This design was run with modified .lib files in place of the original ASAP7 PDK's. Gate delays, capacitances and power were changed (see the excerpt below), so these are not the results of the original ASAP7. The PDK's .lef, .gds and wire RC files are unchanged.

`src/rtl/seq_dump_pkg.sv`:
```
// seq_dump_pkg: ASCII constants, FSM encoding and hex helper shared by the dump logic
package seq_dump_pkg;
   localparam int DEF_CLKS_PER_BIT = 104;
   localparam logic [7:0] ASCII_0  = 8'h30;
   localparam logic [7:0] ASCII_A  = 8'h41;
   localparam logic [7:0] ASCII_CR = 8'h0D;
   localparam logic [7:0] ASCII_LF = 8'h0A;
   typedef enum logic [3:0] {
      IDLE, FETCH, WAIT_DATA, SEND, WAIT_TX, SEND_CR, WAIT_CR, SEND_LF, WAIT_LF
   } state_t;
   function automatic logic [7:0] hex_char(input logic [3:0] v);
      return (v < 4'd10) ? ASCII_0 + {4'd0, v} : ASCII_A + {4'd0, v} - 8'd10;
   endfunction
endpackage

```
`src/rtl/seq_dump_uart_tx.sv`:
```
// uart_tx: 8N1 serialiser; tx_done marks the final cycle of the stop bit
module uart_tx import seq_dump_pkg::*; #(
   parameter int CLKS_PER_BIT = DEF_CLKS_PER_BIT
) (
   input  logic       clk,
   input  logic       rst_btn,
   input  logic       tx_start,
   input  logic [7:0] tx_data,
   output logic       tx_done,
   output logic       tx_busy,
   output logic       tx
);
   localparam int CW = $clog2(CLKS_PER_BIT);
   localparam logic [CW-1:0] LAST = CW'(CLKS_PER_BIT - 1);
   localparam logic [CW-1:0] PRE  = CW'(CLKS_PER_BIT - 2);
   logic [CW-1:0] cnt;
   logic [3:0]    idx;
   logic [7:0]    shreg;
   // idx counts bits already started: 0 = start bit, 1..8 = data, 9 = stop
   always_ff @(posedge clk) begin
      if (!rst_btn) begin
         tx      <= 1'b1;
         tx_busy <= 1'b0;
         tx_done <= 1'b0;
         cnt     <= '0;
         idx     <= '0;
         shreg   <= '0;
      end else begin
         tx_done <= tx_busy && idx == 4'd9 && cnt == PRE;
         if (!tx_busy) begin
            if (tx_start) begin
               tx_busy <= 1'b1;
               tx      <= 1'b0;
               shreg   <= tx_data;
               cnt     <= '0;
               idx     <= '0;
            end
         end else if (cnt != LAST) begin
            cnt <= cnt + 1'b1;
         end else begin
            cnt <= '0;
            if (idx == 4'd9) begin
               tx_busy <= 1'b0;
               tx      <= 1'b1;
            end else begin
               idx <= idx + 1'b1;
               tx  <= (idx == 4'd8) ? 1'b1 : shreg[idx[2:0]];
            end
         end
      end
   end
endmodule

```
`src/rtl/seq_dump.sv`:
```
// seq_dump: walks the step memory and sends each step as a hex character, then CR LF
module seq_dump import seq_dump_pkg::*; #(
   parameter int CLKS_PER_BIT = DEF_CLKS_PER_BIT,
   parameter int NUM_STEPS    = 8,
   parameter int ADDR_WIDTH   = 3,
   parameter int DATA_WIDTH   = 2
) (
   input  logic                  clk,
   input  logic                  rst_btn,
   input  logic                  dump_req,
   input  logic [DATA_WIDTH-1:0] mem_r_data,
   output logic                  mem_r_en,
   output logic [ADDR_WIDTH-1:0] mem_r_addr,
   output logic                  busy,
   output logic                  tx
);
   localparam logic [ADDR_WIDTH-1:0] LAST_STEP = ADDR_WIDTH'(NUM_STEPS - 1);
   state_t                state;
   logic [ADDR_WIDTH-1:0] step;
   logic                  req_q;
   logic                  tx_start;
   logic [7:0]            tx_data;
   logic                  tx_done;
   logic                  uart_busy;
   uart_tx #(.CLKS_PER_BIT(CLKS_PER_BIT)) u_uart (
      .clk(clk), .rst_btn(rst_btn), .tx_start(tx_start), .tx_data(tx_data),
      .tx_done(tx_done), .tx_busy(uart_busy), .tx(tx)
   );
   // Requests are only latched while idle, so pulses during a dump are dropped
   always_ff @(posedge clk) begin
      if (!rst_btn) begin
         state      <= IDLE;
         busy       <= 1'b0;
         mem_r_en   <= 1'b0;
         mem_r_addr <= '0;
         step       <= '0;
         req_q      <= 1'b0;
         tx_start   <= 1'b0;
         tx_data    <= '0;
      end else begin
         req_q    <= dump_req && state == IDLE && !req_q;
         tx_start <= 1'b0;
         mem_r_en <= 1'b0;
         case (state)
            IDLE: if (req_q && !uart_busy) begin
               state      <= FETCH;
               busy       <= 1'b1;
               step       <= '0;
               mem_r_en   <= 1'b1;
               mem_r_addr <= '0;
            end
            FETCH: state <= WAIT_DATA;
            WAIT_DATA: begin
               tx_data  <= hex_char(4'(mem_r_data));
               tx_start <= 1'b1;
               state    <= SEND;
            end
            SEND: state <= WAIT_TX;
            WAIT_TX: if (tx_done) begin
               if (step == LAST_STEP) begin
                  tx_data  <= ASCII_CR;
                  tx_start <= 1'b1;
                  state    <= SEND_CR;
               end else begin
                  step       <= step + 1'b1;
                  mem_r_addr <= step + 1'b1;
                  mem_r_en   <= 1'b1;
                  state      <= FETCH;
               end
            end
            SEND_CR: state <= WAIT_CR;
            WAIT_CR: if (tx_done) begin
               tx_data  <= ASCII_LF;
               tx_start <= 1'b1;
               state    <= SEND_LF;
            end
            SEND_LF: state <= WAIT_LF;
            WAIT_LF: if (tx_done) begin
               busy  <= 1'b0;
               state <= IDLE;
            end
            default: state <= IDLE;
         endcase
      end
   end
endmodule

```
`config.mk`:
```
export PLATFORM = asap7
export DESIGN_NAME = seq_dump
export DESIGN_NICKNAME = d
export VERILOG_FILES = /design/src/rtl/seq_dump_pkg.sv /design/src/rtl/seq_dump_uart_tx.sv /design/src/rtl/seq_dump.sv
export SDC_FILE = /design/constraint.sdc
export NUM_CORES = 1
export LEC_CHECK = 0
export ABC_CLOCK_PERIOD_IN_PS = 480
export BUFFER_PORTS_ARGS = -buffer_cell BUFx2_ASAP7_75t_R
export CORE_ASPECT_RATIO = 1.75
export CORE_UTILIZATION = 50
export CORNER = TC
export CTS_BUF_LIST = BUFx4_ASAP7_75t_R BUFx8_ASAP7_75t_R
export CTS_CLUSTER_DIAMETER = 10
export DETAILED_ROUTE_END_ITERATION = 8
export MAX_ROUTING_LAYER = M5
export PLACE_DENSITY = 0.69
export SETUP_SLACK_MARGIN = 40.0
export SYNTH_ARGS = -nofsm -noshare
export SYNTH_HDL_FRONTEND = slang
export SYNTH_HIERARCHICAL = 1
export SYNTH_MINIMUM_KEEP_SIZE = 0
export SYNTH_SLANG_ARGS = --single-unit
export TC_NLDM_LIB_FILES = /design/modified/asap7sc7p5t_AO_RVT_TT_nldm_211120.lib /design/modified/asap7sc7p5t_INVBUF_RVT_TT_nldm_220122.lib /design/modified/asap7sc7p5t_OA_RVT_TT_nldm_211120.lib /design/modified/asap7sc7p5t_SIMPLE_RVT_TT_nldm_211120.lib /design/modified/asap7sc7p5t_SEQ_RVT_TT_nldm_220123.lib
```
`constraint.sdc`:
```
# times in ps, capacitances in fF
create_clock -name clk -period 480 [get_ports clk]
set_clock_uncertainty 20 [all_clocks]
set_input_delay 24 -clock clk [delete_from_list [all_inputs] [get_ports clk]]
set_output_delay 24 -clock clk [all_outputs]
set_load 1 [all_outputs]
```
`asap7_excerpts/config.mk`:
```
# Excerpt of asap7/config.mk
# The design's config.mk overrides what is set with ?=.
export DONT_USE_CELLS          = *x1p*_ASAP7* *xp*_ASAP7*
export DONT_USE_CELLS          += SDF* ICG*
export IO_PLACER_H             ?= M4
export IO_PLACER_V             ?= M5
export MIN_ROUTING_LAYER       ?= M2
export MIN_CLK_ROUTING_LAYER   ?= M4
export MAX_ROUTING_LAYER       ?= M7
```
`asap7_excerpts/tech.lef`:
```
# Excerpt of asap7/lef/asap7_tech_1x_201209.lef
LAYER M1
  TYPE ROUTING ;
  DIRECTION VERTICAL ;
  PITCH 0.036 ;
  WIDTH 0.018 ;
END M1
LAYER M2
  TYPE ROUTING ;
  DIRECTION HORIZONTAL ;
  WIDTH 0.018 ;
  PITCH 0.045 0.036 ;
END M2
LAYER M3
  TYPE ROUTING ;
  DIRECTION VERTICAL ;
  PITCH 0.036 ;
  WIDTH 0.018 ;
END M3
LAYER M4
  TYPE ROUTING ;
  DIRECTION HORIZONTAL ;
  PITCH 0.048 ;
  WIDTH 0.024 ;
END M4
LAYER M5
  TYPE ROUTING ;
  DIRECTION VERTICAL ;
  PITCH 0.048 ;
  WIDTH 0.024 ;
END M5
LAYER M6
  TYPE ROUTING ;
  DIRECTION HORIZONTAL ;
  PITCH 0.064 ;
  WIDTH 0.032 ;
END M6
LAYER M7
  TYPE ROUTING ;
  DIRECTION VERTICAL ;
  PITCH 0.064 ;
  WIDTH 0.032 ;
  TYPE ROUTING ;
  DIRECTION VERTICAL ;
END M7
# Excerpt of asap7/lef/asap7sc7p5t_28_R_1x_220121a.lef
SITE asap7sc7p5t
  CLASS CORE ;
  SIZE 0.054 BY 0.270 ;
END asap7sc7p5t
```
`asap7_excerpts/setRC.tcl`:
```
# Excerpt of asap7/setRC.tcl
# Resistance in kohm and capacitance in fF, per um of wire. Final timing uses extracted values instead.
set_layer_rc -layer M2 -resistance 4.62311E-02 -capacitance 1.84542E-01
set_layer_rc -layer M3 -resistance 3.63251E-02 -capacitance 1.53955E-01
set_layer_rc -layer M4 -resistance 2.03083E-02 -capacitance 1.89434E-01
set_layer_rc -layer M5 -resistance 1.93005E-02 -capacitance 1.71593E-01
set_layer_rc -layer M6 -resistance 1.18619E-02 -capacitance 1.76146E-01
set_layer_rc -layer M7 -resistance 1.25311E-02 -capacitance 1.47030E-01
set_wire_rc -signal -resistance 3.23151E-02 -capacitance 1.73323E-01
set_wire_rc -clock -resistance 5.13971E-02 -capacitance 1.44549E-01
```
`asap7_excerpts/modified/cells.lib`:
```
/* modified .lib (not the original values) */
/* An excerpt, not the whole library; the values are the modified ones that the flow read. Cells:
   for some kinds of gate, the type with the most instances after synthesis of the first run. Some
   cells of the worst setup path after layout of the first run are included. Some of that path's
   arcs have their delay table, with only the index points near the path's slews and loads. Further
   tables are examples, with their first few index points only. Units and nominal conditions, the
   same in each file, are given once. Other cells, attributes and tables are omitted. */
/* /design/modified/asap7sc7p5t_AO_RVT_TT_nldm_211120.lib (modified) */
library (asap7sc7p5t_AO_RVT_TT_nldm_211120) {
  delay_model : table_lookup;
  capacitive_load_unit (1,ff);
  leakage_power_unit : "1pW";
  time_unit : "1ps";
  voltage_unit : "1V";
  nom_voltage : 0.7;
  lu_table_template (delay_template_7x7_x1) {
    variable_1 : input_net_transition;
    variable_2 : total_output_net_capacitance;
  }
  cell (AO21x1_ASAP7_75t_R) {
    area : 0.08748;
    leakage_power () {
      value : 86.1464;
    }
    pin (Y) {
      direction : output;
      function : "(A1 * A2) + (B)";
      timing () {
        related_pin : "A1";
        timing_sense : positive_unate;
        timing_type : combinational;
        cell_rise (delay_template_7x7_x1) {
          index_1 ("5, 10, 20");
          index_2 ("0.72, 1.44, 2.88");
          values ( \
            "11.4434, 13.6894, 17.7707", \
            "12.2038, 14.4487, 18.5263", \
            "13.6005, 15.8478, 19.9337" \
          );
        }
      }
    }
    pin (A1) {
      direction : input;
      capacitance : 0.539344;
    }
    pin (A2) {
      direction : input;
      capacitance : 0.552919;
    }
    pin (B) {
      direction : input;
      capacitance : 0.553615;
    }
  }
}
/* /design/modified/asap7sc7p5t_INVBUF_RVT_TT_nldm_220122.lib (modified) */
library (asap7sc7p5t_INVBUF_RVT_TT_nldm_211120) {
  lu_table_template (delay_template_7x7_x1) {
    variable_1 : input_net_transition;
    variable_2 : total_output_net_capacitance;
  }
  power_lut_template (power_template_7x7_x1) {
    variable_1 : input_transition_time;
    variable_2 : total_output_net_capacitance;
  }
  cell (BUFx2_ASAP7_75t_R) {
    area : 0.0729;
    leakage_power () {
      value : 98.2267;
    }
    pin (Y) {
      direction : output;
      function : "A";
      timing () {
        related_pin : "A";
        timing_sense : positive_unate;
        timing_type : combinational;
        cell_rise (delay_template_7x7_x1) {
          index_1 ("5, 10, 20");
          index_2 ("1.44, 2.88, 5.76");
          values ( \
            "16.2821, 19.47, 25.2144", \
            "17.9913, 21.1121, 26.9619", \
            "21.0973, 24.2392, 29.9583" \
          );
        }
      }
    }
    pin (A) {
      direction : input;
      capacitance : 0.694563;
    }
  }
  cell (INVx1_ASAP7_75t_R) {
    area : 0.04374;
    leakage_power () {
      value : 37.3459;
    }
    pin (Y) {
      direction : output;
      function : "!A";
      timing () {
        related_pin : "A";
        timing_sense : negative_unate;
        timing_type : combinational;
        cell_rise (delay_template_7x7_x1) {
          index_1 ("5, 10");
          index_2 ("0.72, 1.44, 2.88");
          values ( \
            "8.21951, 11.7111, 18.5348", \
            "10.3522, 13.8229, 20.6024" \
          );
        }
      }
      internal_power () {
        related_pin : "A";
        rise_power (power_template_7x7_x1) {
          index_1 ("5, 10, 20");
          index_2 ("0.72, 1.44, 2.88");
          values ( \
            "0.106987, 0.109786, 0.111677", \
            "0.102289, 0.104929, 0.105738", \
            "0.100641, 0.102311, 0.105629" \
          );
        }
      }
    }
    pin (A) {
      direction : input;
      capacitance : 0.886497;
    }
  }
}
/* /design/modified/asap7sc7p5t_OA_RVT_TT_nldm_211120.lib (modified) */
library (asap7sc7p5t_OA_RVT_TT_nldm_211120) {
  lu_table_template (delay_template_7x7_x1) {
    variable_1 : input_net_transition;
    variable_2 : total_output_net_capacitance;
  }
  power_lut_template (power_template_7x7_x1) {
    variable_1 : input_transition_time;
    variable_2 : total_output_net_capacitance;
  }
  cell (OA211x2_ASAP7_75t_R) {
    area : 0.11664;
    leakage_power () {
      value : 102.99;
    }
    pin (Y) {
      direction : output;
      function : "(A1 * B * C) + (A2 * B * C)";
      timing () {
        related_pin : "A2";
        timing_sense : positive_unate;
        timing_type : combinational;
        cell_fall (delay_template_7x7_x1) {
          index_1 ("10, 20");
          index_2 ("1.44, 2.88");
          values ( \
            "36.5046, 40.8986", \
            "39.7308, 44.1199" \
          );
        }
      }
      internal_power () {
        related_pin : "C";
        when : "(!A1 * A2 * B)";
        rise_power (power_template_7x7_x1) {
          index_1 ("5, 10, 20");
          index_2 ("1.44, 2.88");
          values ( \
            "0.180626, 0.18656", \
            "0.178735, 0.184801", \
            "0.177387, 0.182989" \
          );
        }
      }
    }
    pin (A1) {
      direction : input;
      capacitance : 0.561306;
    }
    pin (A2) {
      direction : input;
      capacitance : 0.594444;
    }
    pin (B) {
      direction : input;
      capacitance : 0.452884;
    }
    pin (C) {
      direction : input;
      capacitance : 0.465122;
    }
  }
}
/* /design/modified/asap7sc7p5t_SIMPLE_RVT_TT_nldm_211120.lib (modified) */
library (asap7sc7p5t_SIMPLE_RVT_TT_nldm_211120) {
  lu_table_template (delay_template_7x7_x1) {
    variable_1 : input_net_transition;
    variable_2 : total_output_net_capacitance;
  }
  cell (AND3x1_ASAP7_75t_R) {
    area : 0.08748;
    leakage_power () {
      value : 55.418;
    }
    pin (Y) {
      direction : output;
      function : "(A * B * C)";
      timing () {
        related_pin : "A";
        timing_sense : positive_unate;
        timing_type : combinational;
        cell_rise (delay_template_7x7_x1) {
          index_1 ("5, 10, 20");
          index_2 ("0.72, 1.44");
          values ( \
            "14.2371, 16.6956", \
            "15.0794, 17.5687", \
            "16.9423, 19.3601" \
          );
        }
      }
    }
    pin (A) {
      direction : input;
      capacitance : 0.760784;
    }
    pin (B) {
      direction : input;
      capacitance : 0.713389;
    }
    pin (C) {
      direction : input;
      capacitance : 0.712454;
    }
  }
  cell (NAND2x1_ASAP7_75t_R) {
    area : 0.08748;
    leakage_power () {
      value : 62.9525;
    }
    pin (Y) {
      direction : output;
      function : "(!A) + (!B)";
      timing () {
        related_pin : "A";
        timing_sense : negative_unate;
        timing_type : combinational;
        cell_rise (delay_template_7x7_x1) {
          index_1 ("5, 10, 20");
          index_2 ("0.72, 1.44, 2.88");
          values ( \
            "6.53757, 8.40502, 12.0474", \
            "7.61827, 9.54702, 13.1772", \
            "9.92294, 11.8153, 15.4905" \
          );
        }
      }
    }
    pin (A) {
      direction : input;
      capacitance : 1.31694;
    }
    pin (B) {
      direction : input;
      capacitance : 1.31714;
    }
  }
  cell (NOR2x1_ASAP7_75t_R) {
    area : 0.08748;
    leakage_power () {
      value : 47.5964;
    }
    pin (Y) {
      direction : output;
      function : "(!A * !B)";
      timing () {
        related_pin : "A";
        timing_sense : negative_unate;
        timing_type : combinational;
        cell_rise (delay_template_7x7_x1) {
          index_1 ("5, 10");
          index_2 ("0.72, 1.44, 2.88");
          values ( \
            "11.1104, 14.469, 21.0856", \
            "12.9104, 16.2955, 22.9465" \
          );
        }
      }
    }
    pin (A) {
      direction : input;
      capacitance : 1.36185;
    }
    pin (B) {
      direction : input;
      capacitance : 1.38336;
    }
  }
  cell (OR3x1_ASAP7_75t_R) {
    area : 0.08748;
    leakage_power () {
      value : 51.369;
    }
    pin (Y) {
      direction : output;
      function : "(A) + (B) + (C)";
    }
    pin (A) {
      direction : input;
      capacitance : 0.656575;
    }
    pin (B) {
      direction : input;
      capacitance : 0.613899;
    }
    pin (C) {
      direction : input;
      capacitance : 0.614216;
    }
  }
  cell (OR4x1_ASAP7_75t_R) {
    area : 0.10206;
    pin (Y) {
      direction : output;
      function : "(A) + (B) + (C) + (D)";
      timing () {
        related_pin : "A";
        timing_sense : positive_unate;
        timing_type : combinational;
        cell_fall (delay_template_7x7_x1) {
          index_1 ("40, 80, 160");
          index_2 ("0.72, 1.44");
          values ( \
            "30.4554, 33.4928", \
            "37.0071, 40.1284", \
            "46.7673, 50.0808" \
          );
        }
      }
    }
    pin (A) {
      direction : input;
      capacitance : 0.661754;
    }
    pin (B) {
      direction : input;
      capacitance : 0.612559;
    }
    pin (C) {
      direction : input;
      capacitance : 0.608032;
    }
    pin (D) {
      direction : input;
      capacitance : 0.629628;
    }
  }
  cell (OR5x1_ASAP7_75t_R) {
    area : 0.11664;
    pin (Y) {
      direction : output;
      function : "(A) + (B) + (C) + (D) + (E)";
      timing () {
        related_pin : "E";
        timing_sense : positive_unate;
        timing_type : combinational;
        cell_fall (delay_template_7x7_x1) {
          index_1 ("10, 20");
          index_2 ("2.88, 5.76, 11.52");
          values ( \
            "43.7527, 52.6486, 68.0328", \
            "45.1656, 54.0601, 69.4586" \
          );
        }
      }
    }
    pin (A) {
      direction : input;
      capacitance : 0.573494;
    }
    pin (B) {
      direction : input;
      capacitance : 0.52133;
    }
    pin (C) {
      direction : input;
      capacitance : 0.519487;
    }
    pin (D) {
      direction : input;
      capacitance : 0.520186;
    }
    pin (E) {
      direction : input;
      capacitance : 0.561598;
    }
  }
  cell (TIELOx1_ASAP7_75t_R) {
    area : 0.04374;
    leakage_power () {
      value : 1.15891;
    }
    pin (L) {
      direction : output;
      function : "0";
    }
  }
  cell (XNOR2x2_ASAP7_75t_R) {
    area : 0.16038;
    leakage_power () {
      value : 198.691;
    }
    pin (Y) {
      direction : output;
      function : "(A * B) + (!A * !B)";
      timing () {
        related_pin : "A";
        timing_sense : positive_unate;
        timing_type : combinational;
        when : "B";
        cell_rise (delay_template_7x7_x1) {
          index_1 ("5, 10, 20");
          index_2 ("1.44, 2.88, 5.76");
          values ( \
            "16.3112, 19.0639, 23.7913", \
            "17.1712, 19.9236, 24.6519", \
            "18.8458, 21.589, 26.2997" \
          );
        }
      }
    }
    pin (A) {
      direction : input;
      capacitance : 1.22555;
    }
    pin (B) {
      direction : input;
      capacitance : 1.18484;
    }
  }
}
/* /design/modified/asap7sc7p5t_SEQ_RVT_TT_nldm_220123.lib (modified) */
library (asap7sc7p5t_SEQ_RVT_TT_nldm_220123) {
  lu_table_template (delay_template_7x7) {
    variable_1 : input_net_transition;
    variable_2 : total_output_net_capacitance;
  }
  power_lut_template (passive_power_template_7x1) {
    variable_1 : input_transition_time;
  }
  cell (DFFHQNx1_ASAP7_75t_R) {
    area : 0.2916;
    leakage_power () {
      value : 128.653;
    }
    pin (QN) {
      direction : output;
      function : "IQN";
      timing () {
        related_pin : "CLK";
        timing_sense : non_unate;
        timing_type : rising_edge;
        cell_fall (delay_template_7x7) {
          index_1 ("20, 40");
          index_2 ("5.76, 11.52, 23.04");
          values ( \
            "67.9818, 86.3458, 120.311", \
            "72.9925, 91.3701, 125.326" \
          );
        }
      }
    }
    pin (CLK) {
      direction : input;
      capacitance : 0.545946;
      internal_power () {
        when : "(!D * !QN)";
        fall_power (passive_power_template_7x1) {
          index_1 ("5, 10, 20");
          values ( \
            "0.482023, 0.47914, 0.474185" \
          );
        }
      }
    }
    pin (D) {
      direction : input;
      capacitance : 0.642645;
    }
    ff (IQN,IQNN) {
      clocked_on : "CLK";
      next_state : "!D";
    }
  }
}
```
Results with the modified .lib:
Use of the excerpt's cells after synthesis of the first run --
Cells by type:
- DFFHQNx1 | count 38, area 11.081 um2
- INVx1 | count 37, area 1.618 um2
- OA211x2 | count 18, area 2.100 um2
- NAND2x1 | count 17, area 1.487 um2
- AND3x1 | count 15, area 1.312 um2
- NOR2x1 | count 10, area 0.875 um2
- OR3x1 | count 9, area 0.787 um2
- AO21x1 | count 8, area 0.700 um2
- BUFx2 | count 8, area 0.583 um2
- OR5x1 | count 5, area 0.583 um2
- OR4x1 | count 5, area 0.510 um2
- XNOR2x2 | count 4, area 0.642 um2
- TIELOx1 | count 1, area 0.044 um2
- other types (20) | count 65, area 7.567 um2
- all cells | count 240, area 29.889 um2

Slew, load and delay along the final worst setup path of the first run --
Loads are pin plus wire capacitance. Wire resistance can move a delay away from a plain table lookup.
Start of the path: kind flip-flop to flip-flop, launch clock arrival 54.9 ps
Arc by arc:
- DFFHQNx1 | timing arc CLK -> QN, transitions rise -> fall, input wire delay 0.0 ps, input transition 22.8 ps, load 9.56 fF, arc delay 80.4 ps, output arrival 135.3 ps
- OR4x1 | timing arc A -> Y, transitions fall -> fall, input wire delay 0.7 ps, input transition 72.7 ps, load 0.86 fF, arc delay 36.4 ps, output arrival 172.4 ps
- OR5x1 | timing arc E -> Y, transitions fall -> fall, input wire delay 0.1 ps, input transition 12.0 ps, load 8.78 fF, arc delay 59.9 ps, output arrival 232.4 ps
- OA21x2 | timing arc A2 -> Y, transitions fall -> fall, input wire delay 2.1 ps, input transition 56.9 ps, load 1.24 fF, arc delay 41.5 ps, output arrival 276.0 ps
- OA211x2 | timing arc A2 -> Y, transitions fall -> fall, input wire delay 0.1 ps, input transition 13.9 ps, load 0.72 fF, arc delay 35.6 ps, output arrival 311.7 ps
End of the path: data arrival time 311.7 ps, required time 510.8 ps, slack 199.1 ps

Results with the modified .lib:
==> results by group, run 1 <==
Clocking
  – Num CTS Buffers: 5
  – Clock root buffer: BUFx4
  – H-Tree Depth: 2
  – TritonCTS sink count: 38
  – Insertion delay to the later sink of the worst-skew pair: between 50 and 60 ps
  – Clock Pin Slew Worst Setup and Hold Paths: ~23 ps
  – Post-CTS setup buffer count: 0
  – CTS tree: built
  – Longest Clk Path Bufs: 2

STA
  – Count of endpoints failing hold in the final timing report: 0
  – Unrepaired setup endpoints after global routing: false
  – Tmin final: around 280 ps
  – Final setup viols: 0
  – Rel. slew slack: between 50% and 60%
  – Final worst path period share: between 50 and 60%
  – Setup TNS: 0 ps
  – Worst-Margin Slew: approximately 150 ps
  – Max Slew Vio Count: 0
  – FMAX: between 3000 and 4000 MHz

Floorplan
  – Core area: a little under 60 um2
  – Die Ht: approximately 12 um
  – Initial Utilization: around half
  – Io pins: 11
  – Std-Cell Rows: 37
  – Full die area: 95.91 um2
  – Die Width: 7.844 um

Routing
  – Vias/cell: ~6.2
  – Iter 0 DRT Violations: 43
  – Residual DRC count: 0
  – Via count: around 2000
  – Detailed Routing Iterations Pass 1: 3
  – Routed WL: roughly 510 um
  – Post-route ant nets: 0
  – DR WL/cell: 1.574 um

Min path
  – Worst hold-check path type: input port to flip-flop

Final layout
  – Final #Nets: ~250
  – Filler cells: ~340
  – Commonest non-fill, non-tap cell in the layout: DFFHQNx1
  – Fin util: a little under three fifths
  – FF/Latch Area: roughly 11 um2
  – Fraction of layout cells with a size suffix above 1: about 31%
  – N_diodes: 0
  – Area Overhead vs Synth: 8.927%
  – Most frequent cells in the layout: DFFHQNx1 (38), INVx1 (37), OA211x2 (18), NAND2x1 (17), BUFx2 (16)
  – Fin area: around 33 um2
  – Area of the multi-input gates: between 15 and 20 um2

Global routing
  – Grt ovf: 0
  – Global-route wire length before repair: between 800 and 900 um
  – Largest net degree at the start of global routing: 39
  – Global-route total usage across every layer: roughly a tenth
  – Vias in the first global route: a little under 2000

Synth
  – Number of synthesized register bits: 38
  – Synth Instances: between 200 and 250
  – Seq/Total Area, Yosys: roughly 37%
  – Synthesized cell area: 29.89 um2
  – Syn avg cell area: ~0.12 um2
  – Distinct cell type count after synthesis: 33
  – Yosys warns: 33

Worst setup path
  – CP Max Fanout: 10
  – Setup crit end kind: flip-flop
  – WP data required: 511 ps
  – Worst EP arrival: around 310 ps
  – Worst Setup Start Kind: flip-flop
  – CP Class: flip-flop to flip-flop

Job
  – Max cap viols: 0

Power
  – Total Power: ~0.00028 W
  – VDD IR max: roughly 0.0032 V
  – Pwr dens: ~8500 mW/mm2
  – Leakage Power: 18.05 nW
  – Sw Share: between 40% and 50%
  – Cell internal pwr: 0.0001640 W
  – Clock power share: a little over a fifth
  – Sequential power share: around 44%
  – Combinational Power Share: about a third
  – Sw power: 0.0001120 W

Run status
  – Status: finished clean

Placement
  – Routability Congestion: roughly 0.57
  – I/O Buffers: 10
  – DPL Wire Length: 363.4 um
  – Post-place instance area: about 31 um2
==> registers in the layout (all words and copies together) (netlist names), 3 cells and up <==
signal        count
state             4
step              3
tx_data           5
u_uart/cnt        7
u_uart/idx        4
u_uart/shreg      8
==> cell type report <==
| cell class | count | area share, % |
|---|---|---|
| repair buffers | 16 | 3.583 |
| well taps | 74 | 6.628 |
| clock inverters | 1 | 0.1791 |
| flip-flops and latches | 38 | 34.03 |
| inverters | 38 | 5.150 |
| tie cells | 2 | 0.2687 |
| multi-input cells | 148 | 47.74 |
| clock buffers | 7 | 2.418 |
==> logic make-up (layout without fill, tap and decap cells) <==
logic type / Yosys count / after routing / share of synthesized area [%]
and+or+nand+nor: 92 / 92 / 28.98
xor gates and xnor gates: 4 / 4 / 2.146
DFF: 38 / 38 / 37.07
buffers and inverters: 53 / 62 / 10.78
other: 1 / 2 / 0.1463
AOI/OAI and AO/OA: 52 / 52 / 20.88
==> per-layer routing <==
layer / global-route usage, % / up-vias / wire length [um] / part of all wire [%]
M1: - / 847 / - / -
M2: 13.18 / 1089 / 184 / 36
M3: 16.06 / 58 / 282 / 55
M4: 2.099 / 14 / 21 / 4.1
M5: 3.503 / 0 / 21 / 4.1
M6: - / 0 / 0 / 0
M7: - / - / 0 / 0
==> critical path, cell delays in order, from the launching register on <==
cell	delay [ps]
DFFHQNx1	80
OR4x1	36
OR5x1	60
OA21x2	42
OA211x2	36
==> power groups by stage <==
stage	clock (W)	sequential, W	combinational (W)
3_5_place_dp	0	0.000125	0.0000951
2_1_floorplan	0	0.000115	0.000103
5_1_grt	0.0000620	0.000123	0.000102
6_report	0.0000578	0.000122	0.0000966
4_1_cts	0.0000592	0.000122	0.0000967
3_3_place_gp	0	0.000125	0.0000950
==> cell usage after synthesis <==
library cell  number  area share [%]
AOI21x1            3             1.2
AO32x1             3             1.2
AOI211x1           2             1.2
AND5x1             4             1.6
OA211x2           18             7.0
BUFx2              8             2.0
OR2x2              5             1.5
AND4x2             1            0.39
AO33x2             1            0.49
OA21x2             9             3.1
OR3x1              9             2.6
BUFx3              1            0.29
OAI21x1            3             1.2
AOI22x1            1            0.49
XNOR2x2            4             2.1
AND4x1             7             2.4
AO21x1             8             2.3
INVx2              1            0.20
NOR3x1             1            0.54
OR4x1              5             1.7
AO31x2             2             1.6
AND2x2            12             3.5
BUFx6f             6             2.9
OA31x2             1            0.73
AND3x1            15             4.4
DFFHQNx1          38              37
TIELOx1            1            0.15
OR5x1              5             2.0
NAND3x1            1            0.54
NAND2x1           17             5.0
INVx1             37             5.4
AO221x1            1            0.49
NOR2x1            10             2.9
==> metrics by stage <==
stage | instances | setup WS, ps | hold WS [ps]
floorplan | 241 | 235.4 | 7.782
global placement | 310 | 208.5 | 24.64
detailed placement | 310 | 206.4 | 24.48
CTS | 324 | 201.5 | 3.991
global route | 324 | 195.4 | 3.761
finish | 324 | 199.1 | 1.389
==> repair_timing <==
action                                 CTS  global route
setup endpoints to repair                0             0
endpoints found under the hold margin    3             0
hold buffers                             6             0
gates resized for setup                  0             0
==> path summary, 6_finish.rpt <==
kind / startpoint / end / slack [ps] / cells past startpoint
worst max-delay path: u_uart/tx_busy / u_uart/idx[0] / 199 / 4
worst min-delay path: rst_btn / state[0] / 1 / 2
worst max register to register: u_uart/tx_busy / u_uart/idx[0] / 199 / 4
worst min register to register: tx_data[4] / tx_data[4] / 29 / 1
Note: power is estimated with default switching activity, not from simulation.
==> run 2: changes to the inputs <==
--- a/config.mk
+++ b/config.mk
@@ -5,7 +5,7 @@
 export SDC_FILE = /design/constraint.sdc
 export NUM_CORES = 1
 export LEC_CHECK = 0
-export ABC_CLOCK_PERIOD_IN_PS = 480
+export ABC_CLOCK_PERIOD_IN_PS = 260
 export BUFFER_PORTS_ARGS = -buffer_cell BUFx2_ASAP7_75t_R
 export CORE_ASPECT_RATIO = 1.75
 export CORE_UTILIZATION = 50
==> constraint.sdc (replaced) <==
# times in ps, capacitances in fF
create_clock -name clk -period 260 [get_ports clk]
set_clock_uncertainty 20 [all_clocks]
set_input_delay 13 -clock clk [delete_from_list [all_inputs] [get_ports clk]]
set_output_delay 13 -clock clk [all_outputs]
set_load 1 [all_outputs]
Results with the modified .lib:
==> results by group, run 2 (same netlist as run 1, synthesis figures left out) <==
STA
  – Setup WS post-layout: approximately 29 ps
  – Final worst path period share: around nine tenths
  – Rel. slew slack: between 70% and 80%
  – Count of endpoints failing hold in the final timing report: 0
  – Worst-Margin Slew: just over 80 ps
  – Final setup viols: 0
  – Max Slew Vio Count: 0
  – FMAX: about 4300 MHz
  – Setup TNS: 0 ps
  – Unrepaired setup endpoints after global routing: true
  – Tmin final: 230.7 ps

Routing
  – Iter 0 DRT Violations: 54
  – Residual DRC count: 0
  – Vias/cell: a little over 6
  – Detailed Routing Iterations Pass 1: 2
  – Routed WL: ~550 um
  – Post-route ant nets: 0
  – Via count: 2183
  – DR WL/cell: between 1.5 and 2 um

Worst setup path
  – Worst Path Buf+Inv: 0
  – WP data required: a little under 300 ps
  – Critical path, cell by cell: OR3x1, OA211x2, OA211x2, OA31x2
  – Worst Setup Start Kind: flip-flop
  – Top Family by Delay on Critical Path: compound AO/OA/AOI/OAI gates
  – CP most frequent cell: OA211x2
  – CP Max Fanout: 6
  – Setup crit end kind: flip-flop
  – Max incr delay on CP: roughly 70 ps
  – CP max-delay cell: DFFHQNx2
  – CP Class: flip-flop to flip-flop
  – Worst EP arrival: between 200 and 300 ps

Clocking
  – Num CTS Buffers: 5
  – TritonCTS sink count: 38
  – CTS tree: built
  – Longest Clk Path Bufs: 2
  – Clock Pin Slew Worst Setup and Hold Paths: 26 ps
  – H-Tree Depth: 2
  – Clock root buffer: BUFx4
  – Insertion delay to the later sink of the worst-skew pair: ~56 ps

Final layout
  – Commonest non-fill, non-tap cell in the layout: DFFHQNx1
  – Number of flip-flops in the largest register: 8
  – Fraction of layout cells with a size suffix above 1: ~43%
  – Largest Register: u_uart/shreg
  – N_diodes: 0
  – Area Overhead vs Synth: 19.12%
  – Filler cells: roughly 310
  – Final #Nets: around 290
  – Biggest registers after layout: u_uart/shreg x8, u_uart/cnt x7, tx_data x5
  – Most frequent cells in the layout: DFFHQNx1 (34), INVx1 (33), BUFx3 (22), BUFx2 (22), OA211x2 (18)

Global routing
  – Vias in the first global route: 2102
  – Global-route total usage across every layer: under 10%
  – Grt ovf: 0
  – Largest net degree at the start of global routing: 33
  – Global-route wire length before repair: between 900 and 1000 um

Placement
  – DPL Wire Length: 394.8 um
  – I/O Buffers: 10
  – Routability Congestion: between 0.5 and 0.6
  – Dpl ws: 21.46 ps

Run status
  – Status: finished clean

Floorplan
  – Io pins: 11
  – Std-Cell Rows: 37
  – Die Width: 7.844 um
  – Die Ht: ~12 um
  – Core area: about 58 um2
  – Full die area: 95.91 um2
  – Initial Utilization: 51.78%

Power
  – VDD IR max: roughly 0.006 V
  – Leakage Power: roughly 22 nW
  – Pwr dens: about 15000 mW/mm2

Min path
  – Worst hold-check path type: input port to flip-flop

Job
  – Max cap viols: 0
run 2: cell types whose count changed in the layout (fill, tap and decap cells not counted), moves of 2 or more:
cell | previous run | this run
OR5x2 | 0 | 2
BUFx2 | 16 | 22
INVx2 | 2 | 4
INVx1 | 37 | 33
INVx3 | 0 | 2
BUFx3 | 0 | 22
BUFx6f | 0 | 3
DFFHQNx2 | 0 | 4
OR5x1 | 5 | 3
DFFHQNx1 | 38 | 34
run 2: timing repair:
action | 4_1_cts | 5_1_grt
setup endpoints to repair | 11 | 18
gates resized for setup | 4 | 8
setup buffers | 5 | 4
cloned | 0 | 1
pin swaps | 4 | 6
hold buffers | 11 | 0
endpoints found under the hold margin | 12 | 0
run 2: worst paths after layout:
check	end	from	depth (start not counted)	slack, ps
setup / recovery	state[2]	state[2]	4	29
hold / removal	u_uart/idx[1]	rst_btn	4	4
setup reg to reg	state[2]	state[2]	4	29
hold reg to reg	tx_data[4]	tx_data[4]	1	31
run 2: stage by stage:
stage               hold slack (ps)  cells  area, um2  util (%)  total power [W]
CTS                           2.580    350      34.98     60.60        0.0005378
global route                  2.887    355      35.60     61.68        0.0005680
finish                        4.324    355      35.60     61.68        0.0005504
detailed placement            13.09    326      32.81     56.83        0.0004200
global placement              12.80    326      32.81     56.83        0.0004196
floorplan                    -3.218    241      30.08         -        0.0004052
run 2: layout make-up:
cell class / count / area [um2] / area share (%)
multi-input combinational: 148 / 15.66 / 43.98
clock inverter: 2 / 0.1458 / 0.4095
clock buffer: 6 / 0.6853 / 1.925
timing repair buffer: 47 / 3.966 / 11.14
tie: 2 / 0.08748 / 0.2457
tap: 74 / 2.158 / 6.061
sequential: 38 / 11.14 / 31.29
inverter: 38 / 1.764 / 4.955
run 2: worst register-to-register path, stage by stage (launching register included):
cell and delay (ps):
DFFHQNx2 71, OR3x1 28, OA211x2 41, OA211x2 43, OA31x2 28
run 2: report_power, final:
group          internal, W  leakage (nW)  total (W)  switching (W)
sequential        0.000185          4.80   0.000213      0.0000279
clock            0.0000381         0.714   0.000110      0.0000715
combinational    0.0000997          17.0   0.000228       0.000128
run 2: per-layer routing:
metal	part of all wire, %	GRT usage [%]	wire (um)	vias to the layer above
M2	36	13.57	199	1194
M5	2.5	2.725	14	0
M4	3.2	1.742	18	16
M7	0	-	0	-
M1	-	-	-	909
M3	58	17.46	322	64
M6	0	-	0	0
==> run 3: changes to the inputs <==
--- a/config.mk
+++ b/config.mk
@@ -8,13 +8,13 @@
 export ABC_CLOCK_PERIOD_IN_PS = 260
 export BUFFER_PORTS_ARGS = -buffer_cell BUFx2_ASAP7_75t_R
 export CORE_ASPECT_RATIO = 1.75
-export CORE_UTILIZATION = 50
+export CORE_UTILIZATION = 63
 export CORNER = TC
 export CTS_BUF_LIST = BUFx4_ASAP7_75t_R BUFx8_ASAP7_75t_R
 export CTS_CLUSTER_DIAMETER = 10
 export DETAILED_ROUTE_END_ITERATION = 8
 export MAX_ROUTING_LAYER = M5
-export PLACE_DENSITY = 0.69
+export PLACE_DENSITY = 0.84
 export SETUP_SLACK_MARGIN = 40.0
 export SYNTH_ARGS = -nofsm -noshare
 export SYNTH_HDL_FRONTEND = slang
Results with the modified .lib:
==> results by group, run 3 (same netlist as run 1, synthesis figures left out) <==
Worst setup path
  – R2R Path Start: u_uart/tx_busy
  – Critical path, cell by cell: BUFx6f, INVx4, NOR2x1, OR3x1, INVx1, OA31x2
  – Setup crit end kind: flip-flop
  – CP max-delay cell: DFFHQNx1
  – CP Max Fanout: 7
  – Worst EP arrival: around 260 ps
  – Worst Setup Start Kind: flip-flop
  – Reg-to-reg endpoint: state[2]
  – Worst R2R Path Depth: 6
  – Top Family by Delay on Critical Path: buffers and inverters
  – Max incr delay on CP: about 58 ps
  – CP Class: flip-flop to flip-flop
  – WP data required: 285 ps
  – Flop-to-flop setup slack: roughly 29 ps
  – Worst Path Buf+Inv: 3

Run status
  – Status: finished clean

Final layout
  – Most frequent cells in the layout: INVx1 (33), DFFHQNx1 (33), BUFx2 (22), BUFx3 (20), OA211x2 (18)
  – Number of flip-flops in the largest register: 8
  – Fraction of layout cells with a size suffix above 1: between 40% and 50%
  – Final #Nets: roughly 280
  – N_diodes: 0
  – Largest Register: u_uart/shreg
  – Biggest registers after layout: u_uart/shreg x8, u_uart/cnt x7, tx_data x5
  – Fin area: 35.12 um2
  – Area Overhead vs Synth: 17.51%

Clocking
  – Longest Clk Path Bufs: 2
  – H-Tree Depth: 2
  – CTS tree: built
  – Insertion delay to the later sink of the worst-skew pair: 56 ps
  – TritonCTS sink count: 38
  – Clock root buffer: BUFx4
  – Clock Pin Slew Worst Setup and Hold Paths: 26 ps
  – Num CTS Buffers: 5

STA
  – Max Slew Vio Count: 0
  – FMAX: around 4300 MHz
  – Final setup viols: 0
  – Tmin final: between 200 and 250 ps
  – Count of endpoints failing hold in the final timing report: 0
  – Final worst path period share: about 89%
  – Fin Hold WS: approximately 12 ps
  – Worst-Margin Slew: around 68 ps
  – Unrepaired setup endpoints after global routing: true
  – Rel. slew slack: 78.61%
  – Setup TNS: 0 ps

Global routing
  – Global-route total usage across every layer: between 10% and 20%
  – Largest net degree at the start of global routing: 25
  – Grt ovf: 0
  – Vias in the first global route: around 2100
  – Global-route wire length before repair: just over 900 um

Floorplan
  – Initial Utilization: about two thirds
  – Die Width: roughly 7.2 um
  – Die Ht: approximately 11 um
  – Full die area: about 80 um2
  – Core area: 45.71 um2
  – Std-Cell Rows: 33
  – Io pins: 11

Placement
  – Routability Congestion: around 0.63
  – Post-place instance area: 32.48 um2
  – DPL Wire Length: between 400 and 500 um
  – I/O Buffers: 10

Routing
  – Residual DRC count: 0
  – Vias/cell: 6.487
  – WL M2: roughly 190 um
  – Iter 0 DRT Violations: 52
  – DR WL/cell: 1.649 um
  – M4 layer wire length in the routed design: 32 um
  – Routed WL: about 570 um
  – Post-route ant nets: 0
  – Via count: roughly 2200
  – Detailed Routing Iterations Pass 1: 4
  – M3 WL: 334 um

Power
  – VDD IR max: between 0.006 and 0.007 V
  – Sw power: roughly 0.00023 W
  – Combinational Power Share: a little over two fifths
  – Cell internal pwr: between 0.0003 and 0.0004 W
  – Clock power share: around 19%
  – Leakage Power: 22.14 nW
  – Sw Share: between 40 and 50%
  – Pwr dens: between 15000 and 20000 mW/mm2
  – Sequential power share: 39.0%

Min path
  – Worst hold-check path type: input port to flip-flop
  – Worst hold endpoint: tx_data[1]
  – Hold depth: 6
  – Min-delay src: mem_r_data[1]

Job
  – Max cap viols: 0
-- run 3: metal layers --
layer	global-route usage [%]	share of wire (%)	vias to the layer above
M7	-	0	-
M6	-	0	0
M5	2.514	3.0	0
M4	1.762	5.6	17
M3	21.45	59	126
M2	17.11	33	1190
M1	-	-	905
-- run 3: stage by stage --
stage	total power, W	cells	setup WS [ps]	utilization [%]
floorplan	0.0004052	241	20.16	-
global placement	0.0004151	317	21.74	71.07
detailed placement	0.0004180	317	19.89	71.07
CTS	0.0005316	342	27.76	76.11
global route	0.0005572	345	25.54	76.84
finish	0.0005433	345	28.65	76.84
-- run 3: worst max-delay path by stage --
| stage | slack, ps | cells past startpoint | from | end |
|---|---|---|---|---|
| 2_1_floorplan | 20 | 5 | u_uart/cnt[1] | u_uart/idx[0] |
| 3_3_place_gp | 22 | 4 | state[2] | state[2] |
| 3_5_place_dp | 20 | 6 | u_uart/tx_busy | state[2] |
| 4_1_cts | 28 | 4 | state[0] | state[2] |
| 5_1_grt | 26 | 6 | u_uart/tx_busy | state[2] |
| 6_report | 29 | 6 | u_uart/tx_busy | state[2] |
-- run 3: worst min-delay path: stages --
cell	delay [ps]
BUFx2	15
BUFx2	17
BUFx2	16
AO21x1	13
BUFx2	16
AO32x1	13
-- run 3: final cells by class --
class	instances	area [um2]
Inverter	38	1.764
Sequential cell	38	11.15
Fill cell	218	10.59
Tap cell	66	1.925
Clock buffer	5	0.5103
Clock inverter	3	0.2333
Timing Repair Buffer	45	3.791
Multi-Input combinational cell	148	15.66
Tie cell	2	0.08748
-- run 3: power by group through the flow --
stage	clock, W	sequential [W]	combinational (W)
global placement	0	0.000222	0.000193
detailed placement	0	0.000222	0.000196
CTS	0.000105	0.000213	0.000214
finish	0.000105	0.000212	0.000227
global route	0.000109	0.000214	0.000235
floorplan	0	0.000213	0.000192
-- run 3: timing repair --
action / in CTS / in global routing
setup endpoints to repair: 15 / 19
hold buffers: 12 / 0
resized for setup: 10 / 2
setup buffers: 5 / 3
pin swaps: 8 / 8
hold endpoints to repair: 6 / 0
